--- src/rtl/axis_acc_pkg.sv ---
// rtl/axis_acc_pkg.sv - shared state type, default widths and lane-sum width helper for axis_lane_accumulator
package axis_acc_pkg;

   typedef enum logic [1:0] {
      IDLE  = 2'd0,
      ACCUM = 2'd1,
      OUT   = 2'd2
   } acc_state_e;

   localparam int DEF_DATA_W    = 32;
   localparam int DEF_LANES     = 2;
   localparam int DEF_ACC_W     = 32;
   localparam int DEF_MAX_BEATS = 10;

   // Width that holds the full sum of all lanes of one beat without loss.
   function automatic int lane_sum_w(input int data_w, input int lanes);
      return data_w + $clog2(lanes);
   endfunction

endpackage

--- src/rtl/lane_adder_tree.sv ---
// rtl/lane_adder_tree.sv - combinational balanced adder tree summing LANES unsigned DATA_W lanes
module lane_adder_tree
   import axis_acc_pkg::*;
#(
   parameter int DATA_W = DEF_DATA_W,
   parameter int LANES  = DEF_LANES,
   localparam int SUM_W = lane_sum_w(DATA_W, LANES)
) (
   input  logic [LANES*DATA_W-1:0] lanes,
   output logic [SUM_W-1:0]        sum
);

   localparam int LEVELS = $clog2(LANES);
   localparam int NODES  = 1 << LEVELS;

   logic [SUM_W-1:0] node [NODES];

   // Leaves are padded to a power of two; each level halves the live node count in place.
   always_comb begin
      for (int i = 0; i < LANES; i++) begin
         node[i] = SUM_W'(lanes[i*DATA_W +: DATA_W]);
      end
      for (int i = LANES; i < NODES; i++) begin
         node[i] = '0;
      end
      for (int lvl = 0; lvl < LEVELS; lvl++) begin
         for (int i = 0; i < (NODES >> (lvl + 1)); i++) begin
            node[i] = node[2*i] + node[2*i+1];
         end
      end
      sum = node[0];
   end

endmodule

--- src/rtl/axis_lane_accumulator.sv ---
// rtl/axis_lane_accumulator.sv - per-packet lane-sum accumulator, stream in / one result out; AXIS_ACC_SATURATE_EN clamps on overflow
module axis_lane_accumulator
   import axis_acc_pkg::*;
#(
   parameter int DATA_W    = DEF_DATA_W,
   parameter int LANES     = DEF_LANES,
   parameter int ACC_W     = DEF_ACC_W,
   parameter int MAX_BEATS = DEF_MAX_BEATS,
   localparam int CNT_W    = $clog2(MAX_BEATS + 1)
) (
   input  logic                    aclk,
   input  logic                    areset,
   input  logic [LANES*DATA_W-1:0] s_axis_tdata,
   input  logic                    s_axis_tvalid,
   output logic                    s_axis_tready,
   input  logic                    s_axis_tlast,
   output logic [ACC_W-1:0]        m_axis_tdata,
   output logic                    m_axis_tvalid,
   input  logic                    m_axis_tready,
   output logic [CNT_W:0]          m_axis_tuser
);

   localparam int               SUM_W   = lane_sum_w(DATA_W, LANES);
   localparam logic [CNT_W-1:0] MAX_CNT = CNT_W'(MAX_BEATS);

   acc_state_e       state;
   acc_state_e       state_next;
   logic [ACC_W-1:0] acc;
   logic [ACC_W-1:0] acc_next;
   logic [CNT_W-1:0] cnt;
   logic [CNT_W-1:0] cnt_inc;
   logic             ovf;
   logic             ovf_next;
   logic             beat_ovf;
   logic             trunc_ovf;
   logic [SUM_W-1:0] lane_sum;
   logic [ACC_W-1:0] addend;
   logic [ACC_W:0]   sum_wide;
   logic             s_ready_q;
   logic             s_hs;
   logic             m_hs;
   logic             term;
   logic [ACC_W-1:0] m_data_q;
   logic [CNT_W:0]   m_user_q;

   lane_adder_tree #(
      .DATA_W (DATA_W),
      .LANES  (LANES)
   ) u_lane_adder_tree (
      .lanes (s_axis_tdata),
      .sum   (lane_sum)
   );

   // A lane sum wider than the accumulator loses its upper bits; that loss counts as overflow.
   generate
      if (SUM_W > ACC_W) begin : g_trunc
         assign addend    = lane_sum[ACC_W-1:0];
         assign trunc_ovf = |lane_sum[SUM_W-1:ACC_W];
      end else begin : g_ext
         assign addend    = ACC_W'(lane_sum);
         assign trunc_ovf = 1'b0;
      end
   endgenerate

   assign s_hs     = s_axis_tvalid & s_ready_q;
   assign m_hs     = (state == OUT) & m_axis_tready;
   assign cnt_inc  = cnt + 1'b1;
   assign term     = s_axis_tlast | (cnt_inc == MAX_CNT);
   assign sum_wide = {1'b0, acc} + {1'b0, addend};
   assign beat_ovf = sum_wide[ACC_W] | trunc_ovf;
   assign ovf_next = ovf | beat_ovf;

`ifdef AXIS_ACC_SATURATE_EN
   // Once clamped, the sticky flag keeps the accumulator pinned until the packet ends.
   assign acc_next = ovf_next ? {ACC_W{1'b1}} : sum_wide[ACC_W-1:0];
`else
   assign acc_next = sum_wide[ACC_W-1:0];
`endif

   always_comb begin
      state_next = state;
      case (state)
         IDLE:    if (s_hs) state_next = term ? OUT : ACCUM;
         ACCUM:   if (s_hs && term) state_next = OUT;
         OUT:     if (m_hs) state_next = IDLE;
         default: state_next = IDLE;
      endcase
   end

   always_ff @(posedge aclk or posedge areset) begin
      if (areset) begin
         state <= IDLE;
      end else begin
         state <= state_next;
      end
   end

   // acc/cnt/ovf are cleared as the result is captured, so the next packet's first beat loads.
   always_ff @(posedge aclk or posedge areset) begin
      if (areset) begin
         acc       <= '0;
         cnt       <= '0;
         ovf       <= 1'b0;
         s_ready_q <= 1'b0;
         m_data_q  <= '0;
         m_user_q  <= '0;
      end else begin
         s_ready_q <= (state_next != OUT);
         if (s_hs) begin
            if (term) begin
               acc      <= '0;
               cnt      <= '0;
               ovf      <= 1'b0;
               m_data_q <= acc_next;
               m_user_q <= {ovf_next, cnt_inc};
            end else begin
               acc <= acc_next;
               cnt <= cnt_inc;
               ovf <= ovf_next;
            end
         end
      end
   end

   assign s_axis_tready = s_ready_q;
   assign m_axis_tvalid = (state == OUT);
   assign m_axis_tdata  = m_data_q;
   assign m_axis_tuser  = m_user_q;

endmodule

--- config.mk ---
export PLATFORM = ihp-sg13g2
export DESIGN_NAME = axis_lane_accumulator
export DESIGN_NICKNAME = d
export VERILOG_FILES = /design/src/rtl/axis_acc_pkg.sv /design/src/rtl/lane_adder_tree.sv /design/src/rtl/axis_lane_accumulator.sv
export SDC_FILE = /design/constraint.sdc
export NUM_CORES = 1
export LEC_CHECK = 0
export ABC_AREA = 1
export BUFFER_PORTS_ARGS = -buffer_cell sg13g2_buf_2
export CELL_PAD_IN_SITES_DETAIL_PLACEMENT = 0
export CELL_PAD_IN_SITES_GLOBAL_PLACEMENT = 1
export CORE_MARGIN = 20
export CORE_UTILIZATION = 30
export DETAILED_ROUTE_END_ITERATION = 10
export PLACE_DENSITY = 0.66
export SYNTH_ARGS = -nofsm -noshare
export SYNTH_HDL_FRONTEND = slang
export SYNTH_SLANG_ARGS = --single-unit
--- constraint.sdc ---
create_clock -name aclk -period 4 [get_ports aclk]
set_input_delay 0.6 -clock aclk [delete_from_list [all_inputs] [get_ports aclk]]
set_output_delay 0.6 -clock aclk [all_outputs]
set_load 0.03 [all_outputs]
--- ihp-sg13g2_excerpts/config.mk ---
# From ihp-sg13g2/config.mk (excerpt)
# The design's config.mk overrides what is set with ?=.
export DONT_USE_CELLS += \
sg13g2_lgcp_1 \
sg13g2_sighold \
sg13g2_slgcp_1 \
sg13g2_dfrbp_2
export MIN_ROUTING_LAYER    ?= Metal2
export MAX_ROUTING_LAYER    ?= Metal5
--- ihp-sg13g2_excerpts/tech.lef ---
# From ihp-sg13g2/lef/sg13g2_tech.lef (excerpt)
LAYER Metal2
  TYPE ROUTING ;
  DIRECTION VERTICAL ;
  PITCH 0.48 ;
  WIDTH 0.20 ;
END Metal2
LAYER Metal3
  TYPE ROUTING ;
  DIRECTION HORIZONTAL ;
  PITCH 0.42 ;
  WIDTH 0.20 ;
END Metal3
LAYER Metal4
  TYPE ROUTING ;
  DIRECTION VERTICAL ;
  PITCH 0.48 ;
  WIDTH 0.20 ;
END Metal4
LAYER Metal5
  TYPE ROUTING ;
  DIRECTION HORIZONTAL ;
  PITCH 0.42 ;
  WIDTH 0.20 ;
END Metal5
# From ihp-sg13g2/lef/sg13g2_stdcell.lef (excerpt)
SITE CoreSite
  CLASS CORE ;
  SIZE 0.48 BY 3.78 ;
END CoreSite
--- ihp-sg13g2_excerpts/setRC.tcl ---
# From ihp-sg13g2/setRC.tcl (excerpt)
# Resistance in kohm and capacitance in pF, per um of wire. Final timing uses extracted values instead.
set_layer_rc -layer Metal2 -resistance 2.53519E-03 -capacitance 1.69121E-04
set_layer_rc -layer Metal3 -resistance 1.54329E-03 -capacitance 1.82832E-04
set_layer_rc -layer Metal4 -resistance 6.31424E-04 -capacitance 1.66454E-04
set_layer_rc -layer Metal5 -resistance 6.84051E-04 -capacitance 8.57431E-05
set_wire_rc -signal -resistance 2.07259E-03 -capacitance 1.73072E-04
set_wire_rc -clock -resistance 2.48603E-03 -capacitance 1.44812E-04
--- ihp-sg13g2_excerpts/cells.lib ---
/* An excerpt, not the whole library; the values are those that the flow read. Cells: for some kinds
   of gate, the type with the most instances after synthesis. Some cells of the worst setup path
   after synthesis are included. Some of that path's arcs have their delay table, in full.
   Everything else is left out. */
/* ihp-sg13g2/lib/sg13g2_stdcell_typ_1p20V_25C.lib */
library (sg13g2_stdcell_typ_1p20V_25C) {
  delay_model : table_lookup;
  capacitive_load_unit (1,pf);
  leakage_power_unit : "1pW";
  time_unit : "1ns";
  voltage_unit : "1V";
  input_threshold_pct_fall : 50;
  input_threshold_pct_rise : 50;
  nom_temperature : 25;
  nom_voltage : 1.2;
  output_threshold_pct_fall : 50;
  output_threshold_pct_rise : 50;
  slew_lower_threshold_pct_fall : 20;
  slew_lower_threshold_pct_rise : 20;
  slew_upper_threshold_pct_fall : 80;
  slew_upper_threshold_pct_rise : 80;
  operating_conditions (sg13g2_stdcell_typ_1p20V_25C) {
    process : 1;
    temperature : 25;
    voltage : 1.2;
  }
  lu_table_template (TIMING_DELAY_7x7ds1) {
    variable_1 : input_net_transition;
    variable_2 : total_output_net_capacitance;
  }
  cell (sg13g2_dfrbpq_1) {
    area : 48.9888;
    cell_leakage_power : 510.516;
    pin (Q) {
      direction : "output";
      function : "IQ";
    }
    pin (CLK) {
      direction : "input";
      capacitance : 0.00276968;
    }
    pin (D) {
      direction : "input";
      capacitance : 0.00141962;
    }
    pin (RESET_B) {
      direction : "input";
      capacitance : 0.00508666;
    }
    ff (IQ,IQN) {
      clear : "RESET_B'";
      clocked_on : "CLK";
      next_state : "D";
    }
  }
  cell (sg13g2_inv_1) {
    area : 5.4432;
    cell_leakage_power : 63.0032;
    pin (Y) {
      direction : "output";
      function : "!(A)";
    }
    pin (A) {
      direction : "input";
      capacitance : 0.00286745;
    }
  }
  cell (sg13g2_nand2_1) {
    area : 7.2576;
    cell_leakage_power : 81.2456;
    pin (Y) {
      direction : "output";
      function : "!(A*B)";
      timing () {
        related_pin : "A";
        timing_sense : negative_unate;
        timing_type : combinational;
        cell_fall (TIMING_DELAY_7x7ds1) {
          index_1 ("0.0186, 0.0966, 0.174, 0.3294, 0.6408, 1.263, 2.5074");
          index_2 ("0.001, 0.0234, 0.039, 0.0648, 0.108, 0.18, 0.3");
          values ( \
            "0.0301493, 0.124142, 0.187883, 0.29313, 0.469409, 0.762919, 1.25192", \
            "0.0529312, 0.165599, 0.230177, 0.335584, 0.511926, 0.805905, 1.2946", \
            "0.0657727, 0.201198, 0.27019, 0.377409, 0.55381, 0.84744, 1.33675", \
            "0.083334, 0.257155, 0.338092, 0.455491, 0.636576, 0.930417, 1.41947", \
            "0.108238, 0.339725, 0.442995, 0.58445, 0.789091, 1.09727, 1.58804", \
            "0.142924, 0.458353, 0.594399, 0.778627, 1.03151, 1.38982, 1.91688", \
            "0.191579, 0.617376, 0.80621, 1.05328, 1.38733, 1.84044, 2.47157" \
          );
        }
      }
    }
    pin (A) {
      direction : "input";
      capacitance : 0.00288593;
    }
    pin (B) {
      direction : "input";
      capacitance : 0.00297812;
    }
  }
  cell (sg13g2_nor2_1) {
    area : 7.2576;
    cell_leakage_power : 82.9235;
    pin (Y) {
      direction : "output";
      function : "!(A+B)";
    }
    pin (A) {
      direction : "input";
      capacitance : 0.00304068;
    }
    pin (B) {
      direction : "input";
      capacitance : 0.00291906;
    }
  }
  cell (sg13g2_xnor2_1) {
    area : 14.5152;
    pin (Y) {
      direction : "output";
      function : "!(A^B)";
      timing () {
        related_pin : "B";
        timing_sense : non_unate;
        timing_type : combinational;
        cell_rise (TIMING_DELAY_7x7ds1) {
          index_1 ("0.0186, 0.0966, 0.174, 0.3294, 0.6408, 1.263, 2.5074");
          index_2 ("0.001, 0.0234, 0.039, 0.0648, 0.108, 0.18, 0.3");
          values ( \
            "0.04714, 0.18021, 0.270233, 0.418857, 0.667403, 1.08137, 1.77114", \
            "0.0754391, 0.216223, 0.306536, 0.455278, 0.70431, 1.11826, 1.80917", \
            "0.0931871, 0.250497, 0.341779, 0.490536, 0.739384, 1.15429, 1.84316", \
            "0.117208, 0.310498, 0.410206, 0.56315, 0.812356, 1.22616, 1.91621", \
            "0.149833, 0.402467, 0.524303, 0.697577, 0.959387, 1.37655, 2.06584", \
            "0.191337, 0.52849, 0.685582, 0.903255, 1.20989, 1.66133, 2.36013", \
            "0.243792, 0.692733, 0.905899, 1.19166, 1.58563, 2.13011, 2.91259" \
          );
        }
      }
    }
    pin (A) {
      direction : "input";
      capacitance : 0.00562179;
    }
    pin (B) {
      direction : "input";
      capacitance : 0.00508831;
    }
  }
}
# Word level (Yosys, flattened, before mapping)
# Index checks and enable logic that the tools add are counted.
totals:
  register_bits: 77
  output_inout_bits: 39
  wordCells: 30
classes:
  add_sub_neg: 3
  eq_ne: 4
  muxes: 8
  bitwise_logic: 5
  reduce_logical: 3
op_table:
  columns: ["operator", "n"]
  rows:
  - ["$add A32 B32 Y33", 2]
  - ["$mux W32", 1]
  - ["$mux W2", 4]
  - ["$pmux W2 S3", 1]
  - ["$add A4 B1 Y4 const B", 1]
  - ["$eq A4 B4 Y1 const B", 1]
  - ["$mux W4", 1]
  - ["$or A1 B1 Y1", 3]
  - ["$and A1 B1 Y1", 2]
  - ["$eq A2 B1 Y1 const B", 1]
  - ["$eq A2 B2 Y1 const B", 1]
  - ["$logic_not A2 Y1", 1]
  - ["$ne A2 B2 Y1 const B", 1]
  - ["$reduce_and A2 Y1", 1]
  - ["$logic_and A1 B1 Y1", 1]
  - ["$mux W1", 1]

# Longest topological paths before layout
logic_depth:
  word_depth: 7
  ltp_mapped: 44
  mapped_depth_nobuf: 44

# Cells and area by module
# A second synthesis with hierarchy kept.
hier_totals:
  cells_unflattened: 809
  area_unflattened_um2: 10378.3
by_module_without_submodules:
  columns: ["module", "instances", "cells_per_inst", "area_per_inst_um2", "seq_area_each_um2"]
  rows:
  - ["axis_lane_accumulator", 1, 531, 7910.7, 3772.1]
  - ["lane_adder_tree", 1, 278, 2467.6, 0.0]

# Worst setup path before layout
# No wires, ideal clock.
synth_timing:
  path_kind: "input to register"
  from: "in s_axis_tdata[32]"
  to: "reg m_user_q[4] (netlist: m_axis_tuser[4])"
  arrival_time_ps: 3237
  required_time_ps: 3883
  setup_slack_ps: 646
  path_stages: 41
  path_buffers: 0
  cell_sequence: "nand2_2 o21ai_1 nand2_2 nand3_1 nand3_1 nand2_2 nand3_1 nand2_2 nand2_2 xnor2_1 nand2b_1 nand2_1 nor2_2 nand2_2 nand2_2 nand2_2 nand2_2 nand3_1 (+5 left out) nand3_1 nand2_2 nand2_2 nand2_2 nand3_1 nand2_2 nand3_1 nand2_2 nand2_2 nand2_1 nand2_2 nand2_2 nand2_2 nand2_2 nand2_2 nand2_2 nand2_2 nand2_2"
synth_between:
  elab_chain_len: 4
synth_lines:
  columns: ["item", "line_no", "source"]
  rows:
  - ["start, declared", "axis_lane_accumulator.sv:13", "input logic [LANES*DATA_W-1:0] s_axis_tdata,"]
  - ["$add A32 B32 Y33 *", "lane_adder_tree.sv:28", "node[i] = node[2*i] + node[2*i+1];"]
  - ["$add A32 B32 Y33", "axis_lane_accumulator.sv:69", "assign sum_wide = {1'b0, acc} + {1'b0, addend};"]
  - ["$or A1 B1 Y1 *", "axis_lane_accumulator.sv:70", "assign beat_ovf = sum_wide[ACC_W] | trunc_ovf;"]
  - ["$or A1 B1 Y1 *", "axis_lane_accumulator.sv:71", "assign ovf_next = ovf | beat_ovf;"]
  - ["end signal, assigned", "axis_lane_accumulator.sv:115", "m_user_q <= {ovf_next, cnt_inc};"]
  - ["end, declared", "axis_lane_accumulator.sv:44", "logic [CNT_W:0] m_user_q;"]
# Every way passes the cells marked *; elsewhere a longest branch is shown, timed or not.
# A chain may end at the register's enable or synchronous reset.

# Worst setup path in the final report
layout_timing:
  from: "in s_axis_tdata[32]"
  to: "reg acc[30]"
layout_between:
  elab_chain_len: 3
layout_lines:
  columns: ["item", "line_no", "source"]
  rows:
  - ["$add A32 B32 Y33", "lane_adder_tree.sv:28", null]
  - ["$add A32 B32 Y33", "axis_lane_accumulator.sv:69", null]
  - ["$mux W32", "axis_lane_accumulator.sv:110", "if (term) begin"]
  - ["end signal, assigned", "axis_lane_accumulator.sv:117", "acc <= acc_next;"]
  - ["end, declared", "axis_lane_accumulator.sv:28", "logic [ACC_W-1:0] acc;"]
# No other way between the ends.

# Use of the excerpt's cells after synthesis
synth_cell_usage:
  columns: ["cell", "n", "total_area_um2"]
  rows:
  - ["nand2_1", 181, 1313.6]
  - ["inv_1", 104, 566.1]
  - ["dfrbpq_1", 77, 3772.1]
  - ["nor2_1", 52, 377.4]
  - ["xnor2_1", 39, 566.1]
  - ["types not in the excerpt (24)", 327, 3579.7]
  - ["all cells", 780, 10175.1]

# Cell delays on the worst setup path before layout
# No wires, ideal clock.
synth_launch:
  path_kind: "input to register"
  port_arrival_ns: 0.6000
synth_path_arcs:
  columns: ["cell", "pins", "edge_in_out", "input_slew_ns", "fanout", "load_pF", "cell_delay_ns"]
  rows:
  - ["nand2_2", "B to Y", "rise to fall", 0.0000, 3, 0.0084, 0.0434]
  - ["o21ai_1", "A1 to Y", "fall to rise", 0.0344, 2, 0.0109, 0.1423]
  - ["nand2_2", "A to Y", "rise to fall", 0.1429, 2, 0.0057, 0.0696]
  - ["nand3_1", "A to Y", "fall to rise", 0.0506, 3, 0.0088, 0.0602]
  - ["nand3_1", "A to Y", "rise to fall", 0.0590, 3, 0.0112, 0.1218]
  - ["nand2_2", "A to Y", "fall to rise", 0.1191, 3, 0.0088, 0.0581]
  - ["nand3_1", "A to Y", "rise to fall", 0.0465, 3, 0.0114, 0.1183]
  - ["nand2_2", "A to Y", "fall to rise", 0.1193, 2, 0.0086, 0.0578]
  - ["nand2_2", "A to Y", "rise to fall", 0.0462, 1, 0.0051, 0.0448]
  - ["xnor2_1", "B to Y", "fall to rise", 0.0329, 2, 0.0080, 0.0942]
  - ["nand2b_1", "A_N to Y", "rise to rise", 0.0992, 2, 0.0058, 0.1004]
  - ["nand2_1", "A to Y", "rise to fall", 0.0410, 2, 0.0115, 0.0834]
  - ["(+17 left out)", null, null, null, null, null, null]
  - ["nand3_1", "A to Y", "rise to fall", 0.0369, 1, 0.0055, 0.0778]
  - ["nand2_2", "A to Y", "fall to rise", 0.0725, 2, 0.0109, 0.0512]
  - ["nand2_2", "A to Y", "rise to fall", 0.0428, 2, 0.0057, 0.0453]
  - ["nand2_1", "A to Y", "fall to rise", 0.0353, 2, 0.0109, 0.0576]
  - ["nand2_2", "A to Y", "rise to fall", 0.0641, 1, 0.0055, 0.0510]
  - ["nand2_2", "A to Y", "fall to rise", 0.0373, 2, 0.0108, 0.0403]
  - ["nand2_2", "A to Y", "rise to fall", 0.0420, 1, 0.0055, 0.0445]
  - ["nand2_2", "A to Y", "fall to rise", 0.0334, 2, 0.0116, 0.0404]
  - ["nand2_2", "B to Y", "rise to fall", 0.0412, 3, 0.0112, 0.0635]
  - ["nand2_2", "A to Y", "fall to rise", 0.0499, 2, 0.0114, 0.0451]
  - ["nand2_2", "A to Y", "rise to fall", 0.0387, 1, 0.0055, 0.0436]
  - ["nand2_2", "A to Y", "fall to rise", 0.0327, 1, 0.0014, 0.0244]
synth_path_end:
  arrival_time_ns: 3.2369
  required_time_ns: 3.8830
  setup_slack_ns: 0.6461

==> tab_implementation.tex <==
\begin{tabular}{lr}
\hline
Metric & Value \\
\hline
\multicolumn{2}{l}{\textbf{Outcome}} \\
Run status & complete, but fails checks \\
Violated checks & max-fanout violations \\
\multicolumn{2}{l}{\textbf{Place}} \\
Setup Slack @ Placement & 57.41 ps \\
Number of placed instances, taps included & between 900 and 1k \\
Buffers on Ports & 107 \\
DP Wirelength & 16.22 mm \\
RD Place Congestion & approximately 0.53 \\
\multicolumn{2}{l}{\textbf{Yosys}} \\
Warnings, synthesis & 1 \\
Post-Synthesis Cell Area & 10180 um\^{}2 \\
Seq/Total Area, Yosys & 0.3707 \\
Synth Net Count & 849 \\
Mean cell area of the mapped netlist & 13.05 um\^{}2 \\
Number of flip-flops and latches in the synthesized netlist & between 70 and 80 \\
Synthesized instance count & 780 \\
Number of distinct library cells after synthesis & 29 \\
\multicolumn{2}{l}{\textbf{Clocking}} \\
Inserted Clock Buffers & 17 \\
CTS Root Cell & sg13g2\_buf\_8 \\
Htree depth & 4 \\
Clk buf depth & 2 \\
Clock net sink count & 77 \\
Clock slew at the register clock pins of the worst setup and hold paths & 30 ps \\
Post-cts hold buffer count & 0 \\
TritonCTS clock tree & done \\
Clock latency on the worst-skew pair & 300 ps \\
\multicolumn{2}{l}{\textbf{Floorplan}} \\
Initial cell density of the core & 0.3050 \\
Die area & 50250 um\^{}2 \\
Die X & 224.2 um \\
I/O pin cnt & 108 \\
Taps Inserted & 0 \\
Die outline height & around 220 um \\
Number of rows created at floorplan & 48 \\
Area inside the core boundary & 33360 um\^{}2 \\
\multicolumn{2}{l}{\textbf{GRT}} \\
Antenna violations before repair & 0 \\
Global-route wire length before repair & 30.45 mm \\
Maximum number of pins on one net before global-route repair & 17 \\
Overflow left after global routing & 0 \\
All-layer global routing usage & 0.05263 \\
Vias in the first global route & 5169 \\
\multicolumn{2}{l}{\textbf{Worst setup path}} \\
Slowest stage delay, CP & about 160 ps \\
Most frequent cell on the critical path & sg13g2\_nand2\_2 \\
Highest net fanout along the worst path & 3 \\
Data arrival time of the critical path & 3720 ps \\
Type of destination of the critical path & flip-flop \\
Number of cells on the worst reg-to-reg path & 42 \\
Worst r2r src & acc[0]\$\_DFFE\_PP0P\_ \\
Crit path required time & between 4000 and 5000 ps \\
Type of the worst setup path & input port to flip-flop \\
Standard cell with the maximum stage delay on the critical path & sg13g2\_o21ai\_1 \\
Nature of the critical path startpoint & input port \\
Register-to-register path setup slack & 880 ps \\
End of the worst register-to-register path & acc[31]\$\_DFFE\_PP0P\_ \\
\multicolumn{2}{l}{\textbf{Pwr}} \\
Peak supply drop & around 0.0038 V \\
Leakage & 1388 nW \\
Power per cell area & 322.7 nW/um\^{}2 \\
Overall Power & around 0.0039 W \\
\multicolumn{2}{l}{\textbf{Worst hold path}} \\
Startpoint of the most critical hold path & acc[25]\$\_DFFE\_PP0P\_ \\
Type of the most critical hold path & flip-flop to flip-flop \\
Hold path endpoint & acc[25]\$\_DFFE\_PP0P\_ \\
Number of instances on the worst hold path & 2 \\
\multicolumn{2}{l}{\textbf{Timing}} \\
Final max-slew violation count & 0 \\
Crit share post-route & 0.8850 \\
Count of endpoints failing hold in the final timing report & 0 \\
Time the worst path needs with I/O delays and setup & 3540 ps \\
Setup repair after global routing missed its margin & no \\
Worst-margin pin slew & 446.1 ps \\
Setup violations, final & 0 \\
Tightest hold margin & between 200 and 300 ps \\
Number of max-fanout violations in the final report & 1 \\
Max Fclk & 282.5 MHz \\
Setup TNS & 0 ps \\
PnR worst setup slack & 460.2 ps \\
Clock Skew & between 7 and 8 ps \\
Worst-case headroom to the max-slew limit & 0.8221 \\
\multicolumn{2}{l}{\textbf{Layout}} \\
Storage cell area & approximately 3800 um\^{}2 \\
Area of the multi-input gates & roughly 5700 um\^{}2 \\
Nets@finish & 993 \\
Diodes inserted & 0 \\
Share of final-layout standard cells stronger than drive strength 1 & 0.2249 \\
Area growth, synth to finish & 17.48\% \\
Post-layout instance count excluding filler cells & 925 \\
\# fillers & roughly 2.3k \\
\multicolumn{2}{l}{\textbf{Routing}} \\
Post-route DRC & 0 \\
Total Metal4 wirelength after detailed routing & just under 40 um \\
DRC marker count from the first detailed-route iteration & 135 \\
Wirelength, routed & 19.46 mm \\
Post-route ant nets & 0 \\
Highest routed layer & Metal4 \\
Total number of vias & 4836 \\
Drt first pass iters & 4 \\
Per-cell via count in the routed design & about 5.2 \\
Metal3 wire len & roughly 9.0 mm \\
Metal2 Routed Length & 10.40 mm \\
Drt wl/cell & 21.03 um \\
\multicolumn{2}{l}{\textbf{Job}} \\
MaxCap Viol Count & 0 \\
\hline
\end{tabular}
[logic make-up after synthesis]
family	count (synthesis)	synth area share
flip-flops	77	0.3707
AND/OR/NAND/NOR	419	0.3506
multiplexers	27	0.04815
XOR/XNOR	58	0.08274
AO/OA/AOI/OAI	82	0.07417
buffers and inverters	117	0.07365
[final cells by class]
cell class	count	area share
Clock buffer	17	0.06269
Clock inverter	3	0.001366
Inverter	105	0.04797
Multi-Input combinational cell	586	0.4730
Sequential cell	77	0.3156
Timing Repair Buffer	137	0.09942
[worst max-delay path by stage]
stage / from / to / slack (ps) / depth (start not counted)
floorplan: s_axis_tdata[32] / m_axis_tuser[4]$_DFFE_PP0P_ / 650 / 41
global placement: s_axis_tdata[32] / ovf$_DFFE_PP0P_ / 100 / 42
detailed placement: s_axis_tdata[32] / acc[31]$_DFFE_PP0P_ / 60 / 42
CTS: s_axis_tdata[32] / acc[30]$_DFFE_PP0P_ / 390 / 40
global route: s_axis_tdata[32] / acc[31]$_DFFE_PP0P_ / 40 / 42
finish: s_axis_tdata[32] / acc[30]$_DFFE_PP0P_ / 460 / 40
[per-stage QoR]
stage            util  area, um^2
5_1_grt        0.3584       11950
6_report       0.3584       11950
3_5_place_dp   0.3350       11170
2_1_floorplan       -       10180
3_3_place_gp   0.3350       11170
4_1_cts        0.3579       11940
[layout by cell type (no fill, tap or decap), types with 2 or more instances in the layout]
cell type	instances
sg13g2_nand2b_2	6
sg13g2_dfrbpq_1	77
sg13g2_nand2b_1	23
sg13g2_nor2b_1	16
sg13g2_nand2_1	181
sg13g2_xnor2_1	39
sg13g2_a21o_1	2
sg13g2_and2_1	3
sg13g2_mux2_1	27
sg13g2_inv_1	107
sg13g2_buf_16	16
sg13g2_buf_1	30
sg13g2_xor2_1	19
sg13g2_nor2_1	52
sg13g2_or2_1	14
sg13g2_or2_2	3
sg13g2_a21oi_1	33
sg13g2_nor2b_2	4
sg13g2_nand2_2	66
sg13g2_nand3_1	43
sg13g2_o21ai_1	45
sg13g2_buf_2	107
sg13g2_nor2_2	4
sg13g2_a22oi_1	2
[worst max-delay path, delay by kind of cell]
kind | cells | cell delay (ps)
compound gates | 1 | 160
simple gates | 37 | 2770
xor+xnor | 1 | 120
buf+inv | 1 | 70
[what timing repair did]
action                     4_1_cts  5_1_grt
resized for setup                0        0
setup buffers                    0        2
setup endpoints to repair        0        6
[per-layer routing]
metal	vias up	GRT usage
Metal1	2766	-
Metal4	0	0
Metal3	9	0.09256
Metal5	-	0
Metal2	2061	0.1206
[synthesized netlist by cell type, drive strengths merged]
cell type	instances	area [um^2]
nand3b	1	12.70
xor2	19	275.8
and3	1	12.70
nor2	56	420.9
xnor2	39	566.1
buf	12	176.0
nor4	1	10.89
nand3	43	390.1
and2	3	27.22
o21ai	45	408.2
inv	105	573.4
a21o	2	25.40
nand2	247	2032
nor3	1	9.072
mux2	27	489.9
a21oi	33	299.4
nand2b	29	295.7
dfrbpq	77	3772
nor2b	20	196.0
a22oi	2	21.70
or2	17	159.7
[power by group]
group	switching, W	total (W)	internal [W]
clock	0.000255	0.000857	0.000600
sequential	0.000120	0.00162	0.00150
combinational	0.000807	0.00138	0.000571
total	0.00118	0.00386	0.00267
[flip-flops by register name, summed over array words and instances (netlist names)]
name,count
acc,32
cnt,4
m_axis_tdata,32
m_axis_tuser,5
ovf,1
s_axis_tready,1
state,2
(Power assumes the default switching activity.)
